**src/rtl/btb_update_ctrl_if.sv**
```systemverilog
// Update request channel from branch resolution into btb_update_ctrl.
// The master drives resolved branches; the slave answers with upd_ready.
interface btb_update_ctrl_if;
  logic        upd_valid;
  logic        upd_ready;
  logic [31:0] upd_pc;
  logic [31:0] upd_target;
  logic        upd_taken;

  modport master (output upd_valid, output upd_pc, output upd_target, output upd_taken,
                  input  upd_ready);
  modport slave  (input  upd_valid, input  upd_pc, input  upd_target, input  upd_taken,
                  output upd_ready);
endinterface

```
**src/rtl/btb_update_ctrl.sv**
```systemverilog
// BTB update sequencer: 2-entry request FIFO plus IDLE/READ/WRITE read-modify-write of a 2-way set.
// Optional same-cycle fetch forwarding of the written set is enabled by defining BTB_UPD_FWD_EN.
module btb_update_ctrl (
  input  logic                    clk,
  input  logic                    rst,
  btb_update_ctrl_if.slave        upd,
  output logic [2:0]              rd_index,
  input  logic [127:0]            rd_set,
  input  logic [7:0]              lru,
  output logic                    wr_en,
  output logic [2:0]              wr_index,
  output logic [127:0]            wr_set,
  output logic                    lru_wr_en,
  output logic [2:0]              lru_wr_index,
  output logic                    lru_wr_val,
  input  logic [2:0]              fetch_index,
  output logic                    fwd_hit,
  output logic [127:0]            fwd_set,
  output logic                    busy
);

  typedef enum logic [1:0] {
    ST_IDLE  = 2'd0,
    ST_READ  = 2'd1,
    ST_WRITE = 2'd2
  } state_t;

  state_t        state_r, state_nxt_s;
  logic [31:0]   pc_mem_r  [2];
  logic [31:0]   tgt_mem_r [2];
  logic [1:0]    taken_mem_r;
  logic          rd_ptr_r, wr_ptr_r;
  logic [1:0]    count_r;
  logic          push_s, pop_s;
  logic [31:0]   head_pc_s, head_tgt_s;
  logic          head_taken_s;
  logic [2:0]    head_idx_s;
  logic [26:0]   head_tag_s;
  logic [63:0]   way0_s, way1_s, old_way_s, new_way_s;
  logic          hit0_s, hit1_s, sel_s, new_en_s;
  logic [127:0]  new_set_s;
  logic          wr_en_r, lru_val_r;
  logic [2:0]    wr_index_r;
  logic [127:0]  wr_set_r;
  logic          pc_lo_unused_s;

  function automatic logic [1:0] ctr_next(input logic [1:0] ctr, input logic taken);
    logic [1:0] res;
    if (taken) begin
      if (ctr == 2'b11) res = 2'b11;
      else              res = ctr + 2'b01;
    end else begin
      if (ctr == 2'b00) res = 2'b00;
      else              res = ctr - 2'b01;
    end
    return res;
  endfunction

  // A full FIFO refuses input even while the head is being popped.
  assign upd.upd_ready = (count_r != 2'd2);
  assign push_s        = upd.upd_valid && (count_r != 2'd2);
  assign pop_s         = (state_r == ST_WRITE);
  assign head_pc_s     = pc_mem_r[rd_ptr_r];
  assign head_tgt_s    = tgt_mem_r[rd_ptr_r];
  assign head_taken_s  = taken_mem_r[rd_ptr_r];
  assign head_idx_s    = head_pc_s[4:2];
  assign head_tag_s    = head_pc_s[31:5];
  assign pc_lo_unused_s = ^head_pc_s[1:0];
  assign busy          = (count_r != 2'd0) || (state_r != ST_IDLE);

  // Request FIFO storage, pointers and occupancy.
  always_ff @(posedge clk or negedge rst) begin
    if (!rst) begin
      pc_mem_r[0]  <= 32'd0;
      pc_mem_r[1]  <= 32'd0;
      tgt_mem_r[0] <= 32'd0;
      tgt_mem_r[1] <= 32'd0;
      taken_mem_r  <= 2'b00;
      rd_ptr_r     <= 1'b0;
      wr_ptr_r     <= 1'b0;
      count_r      <= 2'd0;
    end else begin
      if (push_s) begin
        pc_mem_r[wr_ptr_r]    <= upd.upd_pc;
        tgt_mem_r[wr_ptr_r]   <= upd.upd_target;
        taken_mem_r[wr_ptr_r] <= upd.upd_taken;
        wr_ptr_r              <= ~wr_ptr_r;
      end
      if (pop_s) begin
        rd_ptr_r <= ~rd_ptr_r;
      end
      case ({push_s, pop_s})
        2'b10:   count_r <= count_r + 2'd1;
        2'b01:   count_r <= count_r - 2'd1;
        default: count_r <= count_r;
      endcase
    end
  end

  // FSM state register.
  always_ff @(posedge clk or negedge rst) begin
    if (!rst) state_r <= ST_IDLE;
    else      state_r <= state_nxt_s;
  end

  // FSM next state; WRITE chains straight into READ only for an entry already stored behind the head.
  always_comb begin
    state_nxt_s = state_r;
    case (state_r)
      ST_IDLE: begin
        if (count_r != 2'd0) state_nxt_s = ST_READ;
        else                 state_nxt_s = ST_IDLE;
      end
      ST_READ:  state_nxt_s = ST_WRITE;
      ST_WRITE: begin
        if (count_r == 2'd2) state_nxt_s = ST_READ;
        else                 state_nxt_s = ST_IDLE;
      end
      default:  state_nxt_s = ST_IDLE;
    endcase
  end

  // Set read index, only meaningful during READ.
  always_comb begin
    rd_index = 3'd0;
    if (state_r == ST_READ) rd_index = head_idx_s;
    else                    rd_index = 3'd0;
  end

  // Tag compare, counter update and victim choice on the set returned this cycle.
  always_comb begin
    way0_s    = rd_set[63:0];
    way1_s    = rd_set[127:64];
    hit0_s    = way0_s[63] && (way0_s[62:36] == head_tag_s);
    hit1_s    = way1_s[63] && (way1_s[62:36] == head_tag_s);
    sel_s     = 1'b0;
    old_way_s = 64'd0;
    new_way_s = 64'd0;
    new_en_s  = 1'b0;
    new_set_s = 128'd0;
    if (hit0_s || hit1_s) begin
      sel_s           = !hit0_s;
      old_way_s       = sel_s ? way1_s : way0_s;
      new_way_s       = old_way_s;
      new_way_s[3:2]  = ctr_next(old_way_s[3:2], head_taken_s);
      if (head_taken_s) new_way_s[35:4] = head_tgt_s;
      else              new_way_s[35:4] = old_way_s[35:4];
      new_en_s        = 1'b1;
    end else if (head_taken_s) begin
      if (!way0_s[63])      sel_s = 1'b0;
      else if (!way1_s[63]) sel_s = 1'b1;
      else                  sel_s = lru[head_idx_s];
      new_way_s = {1'b1, head_tag_s, head_tgt_s, 2'b10, 2'b00};
      new_en_s  = 1'b1;
    end else begin
      new_en_s  = 1'b0;
    end
    if (!new_en_s)  new_set_s = 128'd0;
    else if (sel_s) new_set_s = {new_way_s, way0_s};
    else            new_set_s = {way1_s, new_way_s};
  end

  // Write port registers: loaded at the end of READ so they are live for exactly the WRITE cycle.
  always_ff @(posedge clk or negedge rst) begin
    if (!rst) begin
      wr_en_r    <= 1'b0;
      wr_index_r <= 3'd0;
      wr_set_r   <= 128'd0;
      lru_val_r  <= 1'b0;
    end else if ((state_r == ST_READ) && new_en_s) begin
      wr_en_r    <= 1'b1;
      wr_index_r <= head_idx_s;
      wr_set_r   <= new_set_s;
      lru_val_r  <= ~sel_s;
    end else begin
      wr_en_r    <= 1'b0;
      wr_index_r <= 3'd0;
      wr_set_r   <= 128'd0;
      lru_val_r  <= 1'b0;
    end
  end

  assign wr_en        = wr_en_r;
  assign wr_index     = wr_index_r;
  assign wr_set       = wr_set_r;
  assign lru_wr_en    = wr_en_r;
  assign lru_wr_index = wr_index_r;
  assign lru_wr_val   = lru_val_r;

`ifdef BTB_UPD_FWD_EN
  // Forward the set being written to a fetch reading the same index this cycle.
  always_comb begin
    fwd_hit = 1'b0;
    fwd_set = 128'd0;
    if (wr_en_r && (fetch_index == wr_index_r)) begin
      fwd_hit = 1'b1;
      fwd_set = wr_set_r;
    end else begin
      fwd_hit = 1'b0;
      fwd_set = 128'd0;
    end
  end
`else
  logic fetch_unused_s;
  assign fetch_unused_s = ^fetch_index;
  assign fwd_hit        = 1'b0;
  assign fwd_set        = 128'd0;
`endif

endmodule

```
**src/flat_wrapper.sv**
```systemverilog
// flat-port wrapper written by rule: the top's interface ports become plain ports
module btb_update_ctrl_flat 
  (clk, rst, rd_index, rd_set, lru, wr_en, wr_index, wr_set, lru_wr_en, lru_wr_index, lru_wr_val, fetch_index, fwd_hit, fwd_set, busy, upd_upd_valid, upd_upd_pc, upd_upd_target, upd_upd_taken, upd_upd_ready);
  btb_update_ctrl_if upd_i ();
  input  logic clk;
  input  logic rst;
  output logic [2:0] rd_index;
  input  logic [127:0] rd_set;
  input  logic [7:0] lru;
  output logic wr_en;
  output logic [2:0] wr_index;
  output logic [127:0] wr_set;
  output logic lru_wr_en;
  output logic [2:0] lru_wr_index;
  output logic lru_wr_val;
  input  logic [2:0] fetch_index;
  output logic fwd_hit;
  output logic [127:0] fwd_set;
  output logic busy;
  input wire logic [$bits(upd_i.upd_valid)-1:0] upd_upd_valid;
  input wire logic [$bits(upd_i.upd_pc)-1:0] upd_upd_pc;
  input wire logic [$bits(upd_i.upd_target)-1:0] upd_upd_target;
  input wire logic [$bits(upd_i.upd_taken)-1:0] upd_upd_taken;
  output wire logic [$bits(upd_i.upd_ready)-1:0] upd_upd_ready;
  assign upd_i.upd_valid = upd_upd_valid;
  assign upd_i.upd_pc = upd_upd_pc;
  assign upd_i.upd_target = upd_upd_target;
  assign upd_i.upd_taken = upd_upd_taken;
  assign upd_upd_ready = upd_i.upd_ready;
  btb_update_ctrl u_core (.clk(clk), .rst(rst), .upd(upd_i), .rd_index(rd_index), .rd_set(rd_set), .lru(lru), .wr_en(wr_en), .wr_index(wr_index), .wr_set(wr_set), .lru_wr_en(lru_wr_en), .lru_wr_index(lru_wr_index), .lru_wr_val(lru_wr_val), .fetch_index(fetch_index), .fwd_hit(fwd_hit), .fwd_set(fwd_set), .busy(busy));
endmodule
```
**config.mk**
```make
export PLATFORM = ihp-sg13g2
export DESIGN_NAME = btb_update_ctrl_flat
export DESIGN_NICKNAME = d
export VERILOG_FILES = /design/src/rtl/btb_update_ctrl_if.sv /design/src/rtl/btb_update_ctrl.sv /design/src/flat_wrapper.sv
export SDC_FILE = /design/constraint.sdc
export NUM_CORES = 1
export LEC_CHECK = 0
export BUFFER_PORTS_ARGS = -buffer_cell sg13g2_buf_2
export CAP_MARGIN = 20
export CORE_MARGIN = 22
export CORE_UTILIZATION = 40
export DETAILED_ROUTE_END_ITERATION = 16
export SETUP_SLACK_MARGIN = 0.4
export SLEW_MARGIN = 20
export SYNTH_ARGS = -nofsm -noshare
export SYNTH_HDL_FRONTEND = slang
export SYNTH_SLANG_ARGS = --single-unit
```
**constraint.sdc**
```tcl
create_clock -name clk -period 2.55 [get_ports clk]
set_input_delay 0.6375 -clock clk [delete_from_list [all_inputs] [get_ports clk]]
set_output_delay 0.6375 -clock clk [all_outputs]
set_load 0.01 [all_outputs]
```
# Yosys cells after proc, flatten, opt, wreduce, memory -nomap -nowiden
# Index checks and enable logic that the tools add are counted.
# Widths: inputs -> output; s select.
totals:
  ff_bits: 269
  wordCells: 93
classes:
  add_sub_neg: 4
  n_lt_le_gt_ge: 7
  n_eq_ne: 9
  n_mux: 41
  bitwise_logic: 5
  reduce_logical: 14
op_table:
  columns: ["operator", "count"]
  rows:
  - ["$mux 128", 3]
  - ["$mux 32", 8]
  - ["$mux 64", 3]
  - ["$bwmux 64", 2]
  - ["$eq 27x27->1", 2]
  - ["$demux 32 s1", 1]
  - ["$mux 1", 14]
  - ["$eq 2x2->1 const B", 4]
  - ["$logic_and 1x1->1", 6]
  - ["$mux 2", 3]
  - ["$mux 3", 2]
  - ["$pmux 2 s3", 1]
  - ["$reduce_bool 2->1", 3]
  - ["$add 2x1->2 const B", 2]
  - ["$eq 2x1->1 const B", 2]
  - ["$ge 2x2->1 const B", 2]
  - ["$logic_not 2->1", 2]
  - ["$lt 1x2->1 const B", 2]
  - ["$lt 3x4->1 const B", 1]
  - ["$not 1->2", 2]
  - ["$pmux 2 s2", 1]
  - ["$sub 2x1->2 const B", 2]
  - ["$bmux 1 s3", 1]
  - ["$not 1->1", 3]
  - ["7 further kinds", 8]

# Logic depth before layout (Yosys ltp)
# Gate-level depths: netlist (run 1).
depth:
  depth_word: 14
  depth_mapped: 13
  mapped_depth_nobuf: 8

# Worst setup path after synthesis (run 1)
# No wires, ideal clock.
synth_path:
  path_type: "input -> register"
  from: "in lru[7]"
  to: "reg u_core.wr_set_r[71], in the netlist u_core.wr_set[71]"
  setup_time_ps: 122
  arrival_ps: 1816
  slack_ps: 612
  path_stages: 11
  n_path_buf: 4
  cell_sequence: "inv_1 mux4_1 a221oi_1 and2_1 buf_8 a21o_1 buf_2 buf_8 buf_4 nand3_1 a21oi_2"
synth_via:
  elab_chain_cells: 9
synth_lines:
  columns: ["item", "line_no", "source"]
  rows:
  - ["start, declared", "flat_wrapper.sv:9", "input logic [7:0] lru;"]
  - ["$bmux 1 s3", "btb_update_ctrl.sv:152", "else sel_s = lru[head_idx_s];"]
  - ["$mux 1 (not written as such)", "btb_update_ctrl.sv:152", null]
  - ["$mux 1", "btb_update_ctrl.sv:151", "else if (!way1_s[63]) sel_s = 1'b1;"]
  - ["$mux 1", "btb_update_ctrl.sv:150", "if (!way0_s[63]) sel_s = 1'b0;"]
  - ["$mux 1", "btb_update_ctrl.sv:149", "end else if (head_taken_s) begin"]
  - ["$mux 1", "btb_update_ctrl.sv:141", "if (hit0_s || hit1_s) begin"]
  - ["$mux 128", "btb_update_ctrl.sv:159", "else if (sel_s) new_set_s = {new_way_s, way0_s};"]
  - ["$mux 128", "btb_update_ctrl.sv:158", "if (!new_en_s) new_set_s = 128'd0;"]
  - ["$mux 128", "btb_update_ctrl.sv:170", "end else if ((state_r == ST_READ) && new_en_s) begin"]
  - ["end signal, assigned", "btb_update_ctrl.sv:173", "wr_set_r <= new_set_s;"]
  - ["end, declared", "btb_update_ctrl.sv:44", "logic [127:0] wr_set_r;"]
# Every way passes these cells. The select of a mux whose other input is x is not followed.
# A chain may end at the register's enable or synchronous reset.

# Worst setup path in the final report (run 1)
layout_path:
  from: "reg u_core.rd_ptr_r"
  to: "reg u_core.wr_set_r[45], in the netlist u_core.wr_set[45]"
layout_via:
  elab_chain_cells: 13
layout_lines:
  columns: ["item", "line_no", "source"]
  rows:
  - ["start, declared", "btb_update_ctrl.sv:32", "logic rd_ptr_r, wr_ptr_r;"]
  - ["start signal, assigned", "btb_update_ctrl.sv:90", "rd_ptr_r <= ~rd_ptr_r;"]
  - ["$not 1->2 (not written as such)", "btb_update_ctrl.sv:63", "assign head_pc_s = pc_mem_r[rd_ptr_r];"]
  - ["$mux 32 (not written as such) (3 in series)", "btb_update_ctrl.sv:63", null]
  - ["$bmux 1 s3", "btb_update_ctrl.sv:152", null]
  - ["$mux 1 (not written as such)", "btb_update_ctrl.sv:152", null]
  - ["$mux 1", "btb_update_ctrl.sv:151", null]
  - ["$mux 1", "btb_update_ctrl.sv:150", null]
  - ["$mux 1", "btb_update_ctrl.sv:149", null]
  - ["$mux 1", "btb_update_ctrl.sv:141", null]
  - ["$mux 128", "btb_update_ctrl.sv:159", null]
  - ["$mux 128", "btb_update_ctrl.sv:158", null]
  - ["$mux 128 *", "btb_update_ctrl.sv:170", null]
# Mark *: on every way between the ends. The rest lies on a longest branch, timed or not. The select of a mux whose other input is x is not followed.

==> results of run 1 <==
-- worst register-to-register path: stages (launching register included) --
cell and delay, ns:
dfrbpq_2 0.21, buf_16 0.09, buf_16 0.08, mux2_1 0.22, xnor2_1 0.16, nand4_1 0.17, nor4_2 0.14, buf_2 0.13
a22oi_1 0.12, buf_4 0.14, buf_2 0.11, buf_4 0.10, a21o_1 0.14, a21oi_2 0.11
-- cell type report --
type,count,area (µm²)
tie,129,936
inverter,93,506
timing repair buffer,611,5870
sequential,265,13000
clock inverter,1,5.44
fill,3600,31900
multi-input combinational,824,10200
clock buffer,50,2070
-- per-layer routing --
metal   track usage  vias up
Metal1            -     5966
Metal2        0.233     5496
Metal3        0.165      313
Metal4      0.00318        9
Metal5            0        -
-- logic make-up after synthesis --
logic type	share of synthesized area
other	0.000280
multiplexers	0.114
flip-flops	0.501
buffers and inverters	0.111
AO/OA/AOI/OAI	0.132
XOR/XNOR	0.0319
AND/OR/NAND/NOR	0.110
-- synth_stat cells, drive strengths merged --
library cell	count
nand3	78
o21ai	37
and2	22
nor2	47
or3	1
inv	93
nand2b	4
nand3b	1
a21o	90
dfrbpq	265
xnor2	57
mux2	158
a21oi	128
tielo	1
nor4	4
or4	1
buf	247
a221oi	36
a22oi	2
nand4	30
mux4	2
nand2	38
or2	1
nor2b	37
and3	3
and4	9
nor3	38
-- state kept, by name, summed over array words and instances (netlist names) --
name	cells
u_core.count_r	2
u_core.lru_wr_en	1
u_core.lru_wr_index	3
u_core.lru_wr_val	1
u_core.pc_mem_r	60
u_core.rd_ptr_r	1
u_core.state_r	2
u_core.taken_mem_r	2
u_core.tgt_mem_r	64
u_core.wr_ptr_r	1
u_core.wr_set	128
-- path summary, 6_finish.rpt --
check,startpoint,to
worst max-delay path,u_core.rd_ptr_r,u_core.wr_set[45]
worst min-delay path,u_core.wr_ptr_r,u_core.wr_ptr_r
worst max register to register,u_core.rd_ptr_r,u_core.wr_set[45]
worst min register to register,u_core.wr_ptr_r,u_core.wr_ptr_r
max in group asynchronous,rst,u_core.pc_mem_r[59]
min in group asynchronous,rst,u_core.wr_set[107]
-- power groups by stage --
stage	logic (W)	registers (W)	clock network, W
2_1_floorplan	0.00421	0.00813	0
3_3_place_gp	0.00593	0.00817	0
3_5_place_dp	0.00602	0.00820	0
4_1_cts	0.00624	0.00815	0.00389
5_1_grt	0.00714	0.00825	0.00404
6_report	0.00661	0.00815	0.00387
-- stage by stage --
step | area, µm² | power, W
after detailed placement | 29500 | 0.0142
after global routing | 32600 | 0.0194
after CTS | 31900 | 0.0183
after floorplan | 26800 | 0.0123
final | 32600 | 0.0186
after global placement | 29500 | 0.0141
-- what timing repair did --
action,in CTS,in global routing
endpoints found under the hold margin,0,0
pin swaps,16,45
endpoints found under the setup margin,133,127
resized for setup,31,104
setup buffers,10,27
==> flow_summary.ini, run 1 <==
[pwr]
p_leak_nw = 2220
ir_worst_vdd_v = 0.00750
p_int_w = 0.0134
power.net_switching_w = 0.00527
switching_share = 0.283
seqPwrFrac = 0.437
p_comb_frac = 0.355
power_density_nw_per_um2 = 572
clkPwrFrac = 0.208

[timing]
drv_slew = 0
skew_ns = 0.0101
setup_tns_ns = 0
maxClockFrequency_mhz = 481
finalCriticalPeriod_ns = 2.08
rsz0062_at_grt = yes
fanout_violations = 0
final-hold-violation-count = 0
worst_slew_pin_slew_ns = 0.471
setup_viol = 0
period_share = 0.815
slew_headroom = 0.812
holdWs_ns = 0.290
timing.final.ws_setup_ns = 0.471

[critical_path]
cp_slowest_cell = dfrbpq_2
r2r_cells = 13
endpoint_kind = flip-flop
critPathMaxFanout = 8
path_class = reg2reg
path_cells = buf_16, buf_16, mux2_1, xnor2_1, nand4_1, nor4_2, buf_2, a22oi_1, buf_4, buf_2, buf_4, a21o_1, a21oi_2
max_stage_delay_ns = 0.21
startpoint_type = flip-flop
r2r_setup_slack_ns = 0.47
required_ns = 2.71
crit_family = buffers and inverters
arrival_ns = 2.24
crit_buf_inv = 6
crit_cells = 13

[global_route]
first_global_vias = 12300
grt_pass1_wl_um = 98000
grt_use_total = 0.0983
grt_antenna_before_repair = 0
grt_max_degree = 9
grt_remaining_overflow = 0

[synth]
synth_seq_cells = 265
synth_area_per_cell_um2 = 18.1
synth.area.top_cells = dfrbpq_1, mux2_1, buf_1
yosysTopAreaCellShare = 0.501
yosysUniqueCellTypes = 35
syn_area_um2 = 25900
netlist_instances = 1430
ys_warn_count = 1
yosys.area.top_type = dfrbpq_1
yosysSeqAreaShare = 0.501

[detailed_routing]
ant_nets = 0
firstDrtPassIters = 5
drc = 0
vias_per_cell = 5.97
routed-wl-metal3_um = 32600
highest_layer = Metal5
num_vias = 11800
wl_metal2_um = 34700
drtIter0Drc = 790
wl_per_cell_um = 35.5
wirelength_um = 70000
wl_metal4_um = 2600

[cells_and_area]
layout-drive-gt1-share = 0.293
mostFrequentLayoutCells = buf_2, dfrbpq_1, buf_1
nets = 2174
fin_util = 0.505
final_cell_count_no_fill = 1973
syn_to_final_growth_pct = 25.7
num_antenna_cells = 0
final_common_cell = buf_2

[clock_network]
cts.reportedPaths.clkPinSlew_ns = 0.03
cts_max_level = 3
cts_inserted_buffers = 43
clk_path_buf_depth = 3
clockRootBuffer = buf_8
cts_tree = built
cts_sinks = 265
clk_latency_ns = 0.31
holdBufCountCts = 0

[die]
start_util = 0.402
num_rows = 67
nWellTaps = 0
fp.dieH_um = 299
io_pins = 478
die_w_um = 299
die_area_um2 = 89100
core_area_um2 = 64400

[hold_path]
hold_path_class = reg2reg
whs_path_depth = 1

[run_status]
status = finished, final reports clean

[place]
dp_slack_ns = 0.113
place_hpwl_um = 58300
place.gp.congestion = 0.616
placed_cells_incl_taps = 1885
io_buffers = 343

[run]
cap_violations = 0
Note: power is estimated with default switching activity, not from simulation.
==> inputs of run 2 (changes only) <==
==> constraint.sdc (replaced) <==
create_clock -name clk -period 2.01 [get_ports clk]
set_input_delay 0.5025 -clock clk [delete_from_list [all_inputs] [get_ports clk]]
set_output_delay 0.5025 -clock clk [all_outputs]
set_load 0.01 [all_outputs]
==> run 2 against run 1 <==
The run now ends with setup timing unresolved. Die area stayed put. Power increased by 35%. Cell count up 5.3%. Sequential share of layout area fell by 3.0 points. Clock power is 27% higher. Sequential power grew 26%. Clock skew up 0.0011 ns. Critical path depth grew 1. First-iteration DRC count grew 3.4%. Register-to-register slack worse by 0.62 ns. Design area rose by 8.2%. Clock-buffer cell count stayed put. Largest cell class unchanged.
==> flow_summary.ini, run 2 (same netlist as run 1, synthesis figures left out) <==
[hold_path]
hold_path_class = reg2reg
hold_end = u_core.wr_ptr_r
whs_path_depth = 1
min-delay-start = u_core.wr_ptr_r

[die]
io_pins = 478
fp.dieH_um = 299
die_w_um = 299
die_area_um2 = 89100
num_rows = 67
start_util = 0.402
nWellTaps = 0
core_area_um2 = 64400

[detailed_routing]
firstDrtPassIters = 5
wl_per_cell_um = 35.2
num_vias = 12200
drc = 0
vias_per_cell = 5.85
wirelength_um = 73200
ant_nets = 0
drtIter0Drc = 817

[global_route]
grt_use_total = 0.103
first_global_vias = 12900
grt_max_degree = 9
grt_pass1_wl_um = 103000
grt_remaining_overflow = 0
grt_antenna_before_repair = 0

[timing]
drv_slew = 0
period_share = 1.07
timing.final.ws_setup_ns = -0.148
fanout_violations = 0
slew_headroom = 0.869
holdWs_ns = 0.309
setup_viol = 132
finalCriticalPeriod_ns = 2.16
skew_ns = 0.0112
maxClockFrequency_mhz = 463
worst_slew_pin_slew_ns = 0.328
final-hold-violation-count = 0
rsz0062_at_grt = yes

[critical_path]
path_cells = buf_8, buf_1, mux2_2, xnor2_1, nand4_1, nor3_2, buf_2, a22oi_1, buf_8, buf_16, buf_16, buf_16, a21o_1, a21oi_2
r2r_setup_slack_ns = -0.15
r2r_cells = 14
endpoint_kind = flip-flop
critPathMaxFanout = 8
crit_family = buffers and inverters
crit_path_frequent_cell = buf_16
startpoint_type = flip-flop
r2r-end = u_core.wr_set[38]
path_class = reg2reg
required_ns = 2.20
cp_slowest_cell = dfrbpq_2
worstReg2RegStart = u_core.rd_ptr_r
arrival_ns = 2.34
max_stage_delay_ns = 0.23
crit_buf_inv = 7

[place]
place.gp.congestion = 0.614
place_hpwl_um = 59800
io_buffers = 343
placed_cells_incl_taps = 1986

[clock_network]
holdBufCountCts = 0
cts_inserted_buffers = 43
clk_latency_ns = 0.31
clk_path_buf_depth = 3
clockRootBuffer = buf_8
cts_max_level = 3
cts.reportedPaths.clkPinSlew_ns = 0.03
cts_tree = built
cts_sinks = 265

[run_status]
violations = setup timing
status = finished with violations

[run]
cap_violations = 0

[cells_and_area]
layout-drive-gt1-share = 0.318
syn_to_final_growth_pct = 36.0
largest_register_ffs = 128
final_cell_count_no_fill = 2078
fill_cells = 3376
nets = 2278
mostFrequentLayoutCells = buf_2, dfrbpq_1, buf_1
final_common_cell = buf_2

[pwr]
ir_worst_vdd_v = 0.0153
p_leak_nw = 2130
p_total_w = 0.0251
power_density_nw_per_um2 = 713
[run 2: cell count changes in the layout (fill, tap and decap cells not counted), moves of 3 or more]
cell	change
nor3_1	-5
buf_2	-20
buf_1	+63
a21oi_2	+30
a21oi_1	-30
nor2_2	+4
buf_16	+33
inv_1	-3
buf_8	+28
nor2_1	-4
nor3_2	+5
[run 2: worst max-delay path by stage]
stage	startpoint	to	slack, ns	cells past startpoint
2_1_floorplan	lru[7]	u_core.wr_set[29]	0.23	11
3_3_place_gp	u_core.rd_ptr_r	u_core.wr_set[119]	-0.10	13
3_5_place_dp	u_core.rd_ptr_r	u_core.wr_set[56]	-0.24	14
4_1_cts	u_core.rd_ptr_r	u_core.wr_set[26]	-0.08	11
5_1_grt	u_core.rd_ptr_r	u_core.wr_set[38]	-0.22	14
6_report	u_core.rd_ptr_r	u_core.wr_set[38]	-0.15	14
[run 2: worst reg2reg max path: stages, from the launching register on]
cell	delay, ns
dfrbpq_2	0.23
buf_8	0.10
buf_1	0.09
mux2_2	0.23
xnor2_1	0.16
nand4_1	0.23
nor3_2	0.13
buf_2	0.12
a22oi_1	0.13
buf_8	0.16
buf_16	0.10
buf_16	0.07
buf_16	0.07
a21o_1	0.12
a21oi_2	0.07
[run 2: metal layers]
layer   vias to the layer above  wire length [µm]  track usage
Metal1                     6183                 -            -
Metal2                     5669             36900        0.245
Metal3                      305             33400        0.171
Metal4                        4              2880      0.00578
Metal5                        -                24            0
[run 2: area by class of cell]
cell class,count,area (µm²),share of cell area
flip-flops and latches,265,13000,0.368
multi-input cells,824,10400,0.295
repair buffers,715,8300,0.236
clock buffers,50,2070,0.0588
tie cells,129,936,0.0266
inverters,93,537,0.0152
clock inverters,1,5.44,0.000154
diodes,1,5.44,0.000154
[run 2: per-stage QoR]
| step | util | TNS, ns | instance area (µm²) | setup slack (ns) |
|---|---|---|---|---|
| finish | 0.547 | -10.88 | 35200 | -0.148 |
| global route | 0.547 | -21.68 | 35200 | -0.224 |
| CTS | 0.539 | -3.03 | 34700 | -0.0776 |
| detailed placement | 0.480 | -9.95 | 30900 | -0.236 |
| floorplan | - | 0 | 27000 | 0.234 |
| global placement | 0.479 | -5.50 | 30900 | -0.102 |
[run 2: power breakdown]
group	switching, W	internal (W)	total, W
registers	0.000587	0.00976	0.0103
clock network	0.00164	0.00328	0.00492
logic	0.00488	0.00498	0.00987
total	0.00711	0.0180	0.0251
[run 2: repair_timing]
| item | CTS | global route |
|---|---|---|
| pin swaps | 67 | 42 |
| endpoints found under the hold margin | 0 | 0 |
| setup endpoints to repair | 135 | 135 |
| setup buffers | 29 | 11 |
| resized for setup | 161 | 53 |
==> inputs of run 3 (changes only) <==
==> constraint.sdc (replaced) <==
create_clock -name clk -period 2.5 [get_ports clk]
set_input_delay 0.625 -clock clk [delete_from_list [all_inputs] [get_ports clk]]
set_output_delay 0.625 -clock clk [all_outputs]
set_load 0.01 [all_outputs]
==> run 3 against run 2 <==
The flow now finishes without violations. Fmax is 2.2% higher. Cell count fell by 5.0%. Clock skew fell by 0.0041 ns. Worst setup slack improved by 0.54 ns. Highest routed layer unchanged.
==> flow_summary.ini, run 3 (same netlist as run 1, synthesis figures left out) <==
[run_status]
status = finished, final reports clean

[die]
fp.dieH_um = 299
core_area_um2 = 64400
num_rows = 67
nWellTaps = 0
start_util = 0.402
die_w_um = 299
die_area_um2 = 89100
io_pins = 478

[cells_and_area]
multi_input_comb_area_um2 = 10300
largest_register_ffs = 128
nets = 2176
final_common_cell = buf_2
mostFrequentLayoutCells = buf_2, dfrbpq_1, buf_1
syn_to_final_growth_pct = 26.2
num_antenna_cells = 0
regArea_um2 = 13000
layout-drive-gt1-share = 0.303
fill_cells = 3589

[run]
cap_violations = 0

[critical_path]
r2r_cells = 12
critPathMaxFanout = 8
arrival_ns = 2.30
startpoint_type = flip-flop
max_stage_delay_ns = 0.26
path_class = reg2reg
cp_slowest_cell = dfrbpq_2
required_ns = 2.69
path_cells = buf_4, mux2_2, xnor2_1, nand4_1, nor4_2, a22oi_1, buf_2, buf_1, a22oi_1, buf_8, buf_4, a21o_1
endpoint_kind = flip-flop

[global_route]
grt.busiest_layer = Metal2
globalRoutemetal4Util = 0.00439
grt_antenna_before_repair = 0
grt_use_metal3 = 0.165
grt_max_degree = 9
grt_use_total = 0.0980
grt_use_metal2 = 0.229
grt_remaining_overflow = 0
first_global_vias = 12300
grt_pass1_wl_um = 98000

[clock_network]
holdBufCountCts = 0
cts.reportedPaths.clkPinSlew_ns = 0.03
clk_latency_ns = 0.31
cts_max_level = 3
clk_path_buf_depth = 3
cts_tree = built
clockRootBuffer = buf_8
cts_inserted_buffers = 43
cts_sinks = 265

[detailed_routing]
vias_per_cell = 5.96
drtIter0Drc = 701
wirelength_um = 69900
ant_nets = 0
drc = 0
firstDrtPassIters = 5
wl_per_cell_um = 35.4
num_vias = 11800

[hold_path]
whs_path_depth = 1
hold_path_class = reg2reg

[timing]
slew_headroom = 0.845
holdWs_ns = 0.289
worst_slew_pin_slew_ns = 0.388
final-hold-violation-count = 0
setup_tns_ns = 0
drv_slew = 0
setup_viol = 0
fanout_violations = 0
timing.final.ws_setup_ns = 0.389
period_share = 0.844
maxClockFrequency_mhz = 474
rsz0062_at_grt = yes
skew_ns = 0.00711
finalCriticalPeriod_ns = 2.11

[place]
io_buffers = 343
place.gp.congestion = 0.619
dp_slack_ns = 0.0300
place_hpwl_um = 58400

[pwr]
ir_worst_vdd_v = 0.0109
p_leak_nw = 2220
power_density_nw_per_um2 = 583
run 3: changes by cell type in the layout (fill, tap and decap cells not counted), moves of 13 or more:
cell	delta
buf_8	-23
a21oi_2	-15
buf_16	-35
a21oi_1	+15
buf_2	+13
buf_1	-65
run 3: metal layers:
metal | wire [µm] | share of wire
Metal5 | 42 | 0.00060
Metal4 | 2840 | 0.041
Metal3 | 32400 | 0.46
Metal2 | 34600 | 0.50
run 3: stage by stage:
stage,util,std cells,cell area [µm²],total power (W)
3_5_place_dp,0.459,1893,29600,0.0145
4_1_cts,0.495,1957,31900,0.0186
3_3_place_gp,0.459,1893,29600,0.0144
5_1_grt,0.508,1975,32700,0.0198
6_report,0.508,1975,32700,0.0191
2_1_floorplan,-,1558,26800,0.0126
run 3: area by class of cell:
type	instances	share of cell area
sequential	265	0.397
multi-input combinational	824	0.314
timing repair buffer	613	0.181
clock buffer	50	0.0634
tie	129	0.0286
inverter	93	0.0155
clock inverter	1	0.000166
run 3: power by group:
group,switching (W),internal (W),total (W)
Sequential,0.000476,0.00785,0.00832
Combinational,0.00360,0.00319,0.00679
Clock,0.00131,0.00264,0.00394
run 3: worst max-delay path: cells and delay by family (launching register included):
| family | cells | cell delay [ns] |
|---|---|---|
| buffers and inverters | 5 | 0.59 |
| AND/OR/NAND/NOR | 2 | 0.41 |
| AO/OA/AOI/OAI | 3 | 0.38 |
| flip-flops | 1 | 0.26 |
| multiplexers | 1 | 0.23 |
| XOR/XNOR | 1 | 0.14 |
run 3: final timing paths:
kind	start	to	slack [ns]
max in group asynchronous	rst	u_core.lru_wr_index[2]	1.23
min	u_core.wr_ptr_r	u_core.wr_ptr_r	0.29
min in group asynchronous	rst	u_core.wr_set[58]	0.59
min reg2reg	u_core.wr_ptr_r	u_core.wr_ptr_r	0.29
max reg2reg	u_core.rd_ptr_r	u_core.wr_set[10]	0.39
max	u_core.rd_ptr_r	u_core.wr_set[10]	0.39
run 3: repair_timing:
item,CTS,global route
setup buffers,13,18
endpoints found under the setup margin,136,133
resized for setup,39,130
pin swaps,13,38
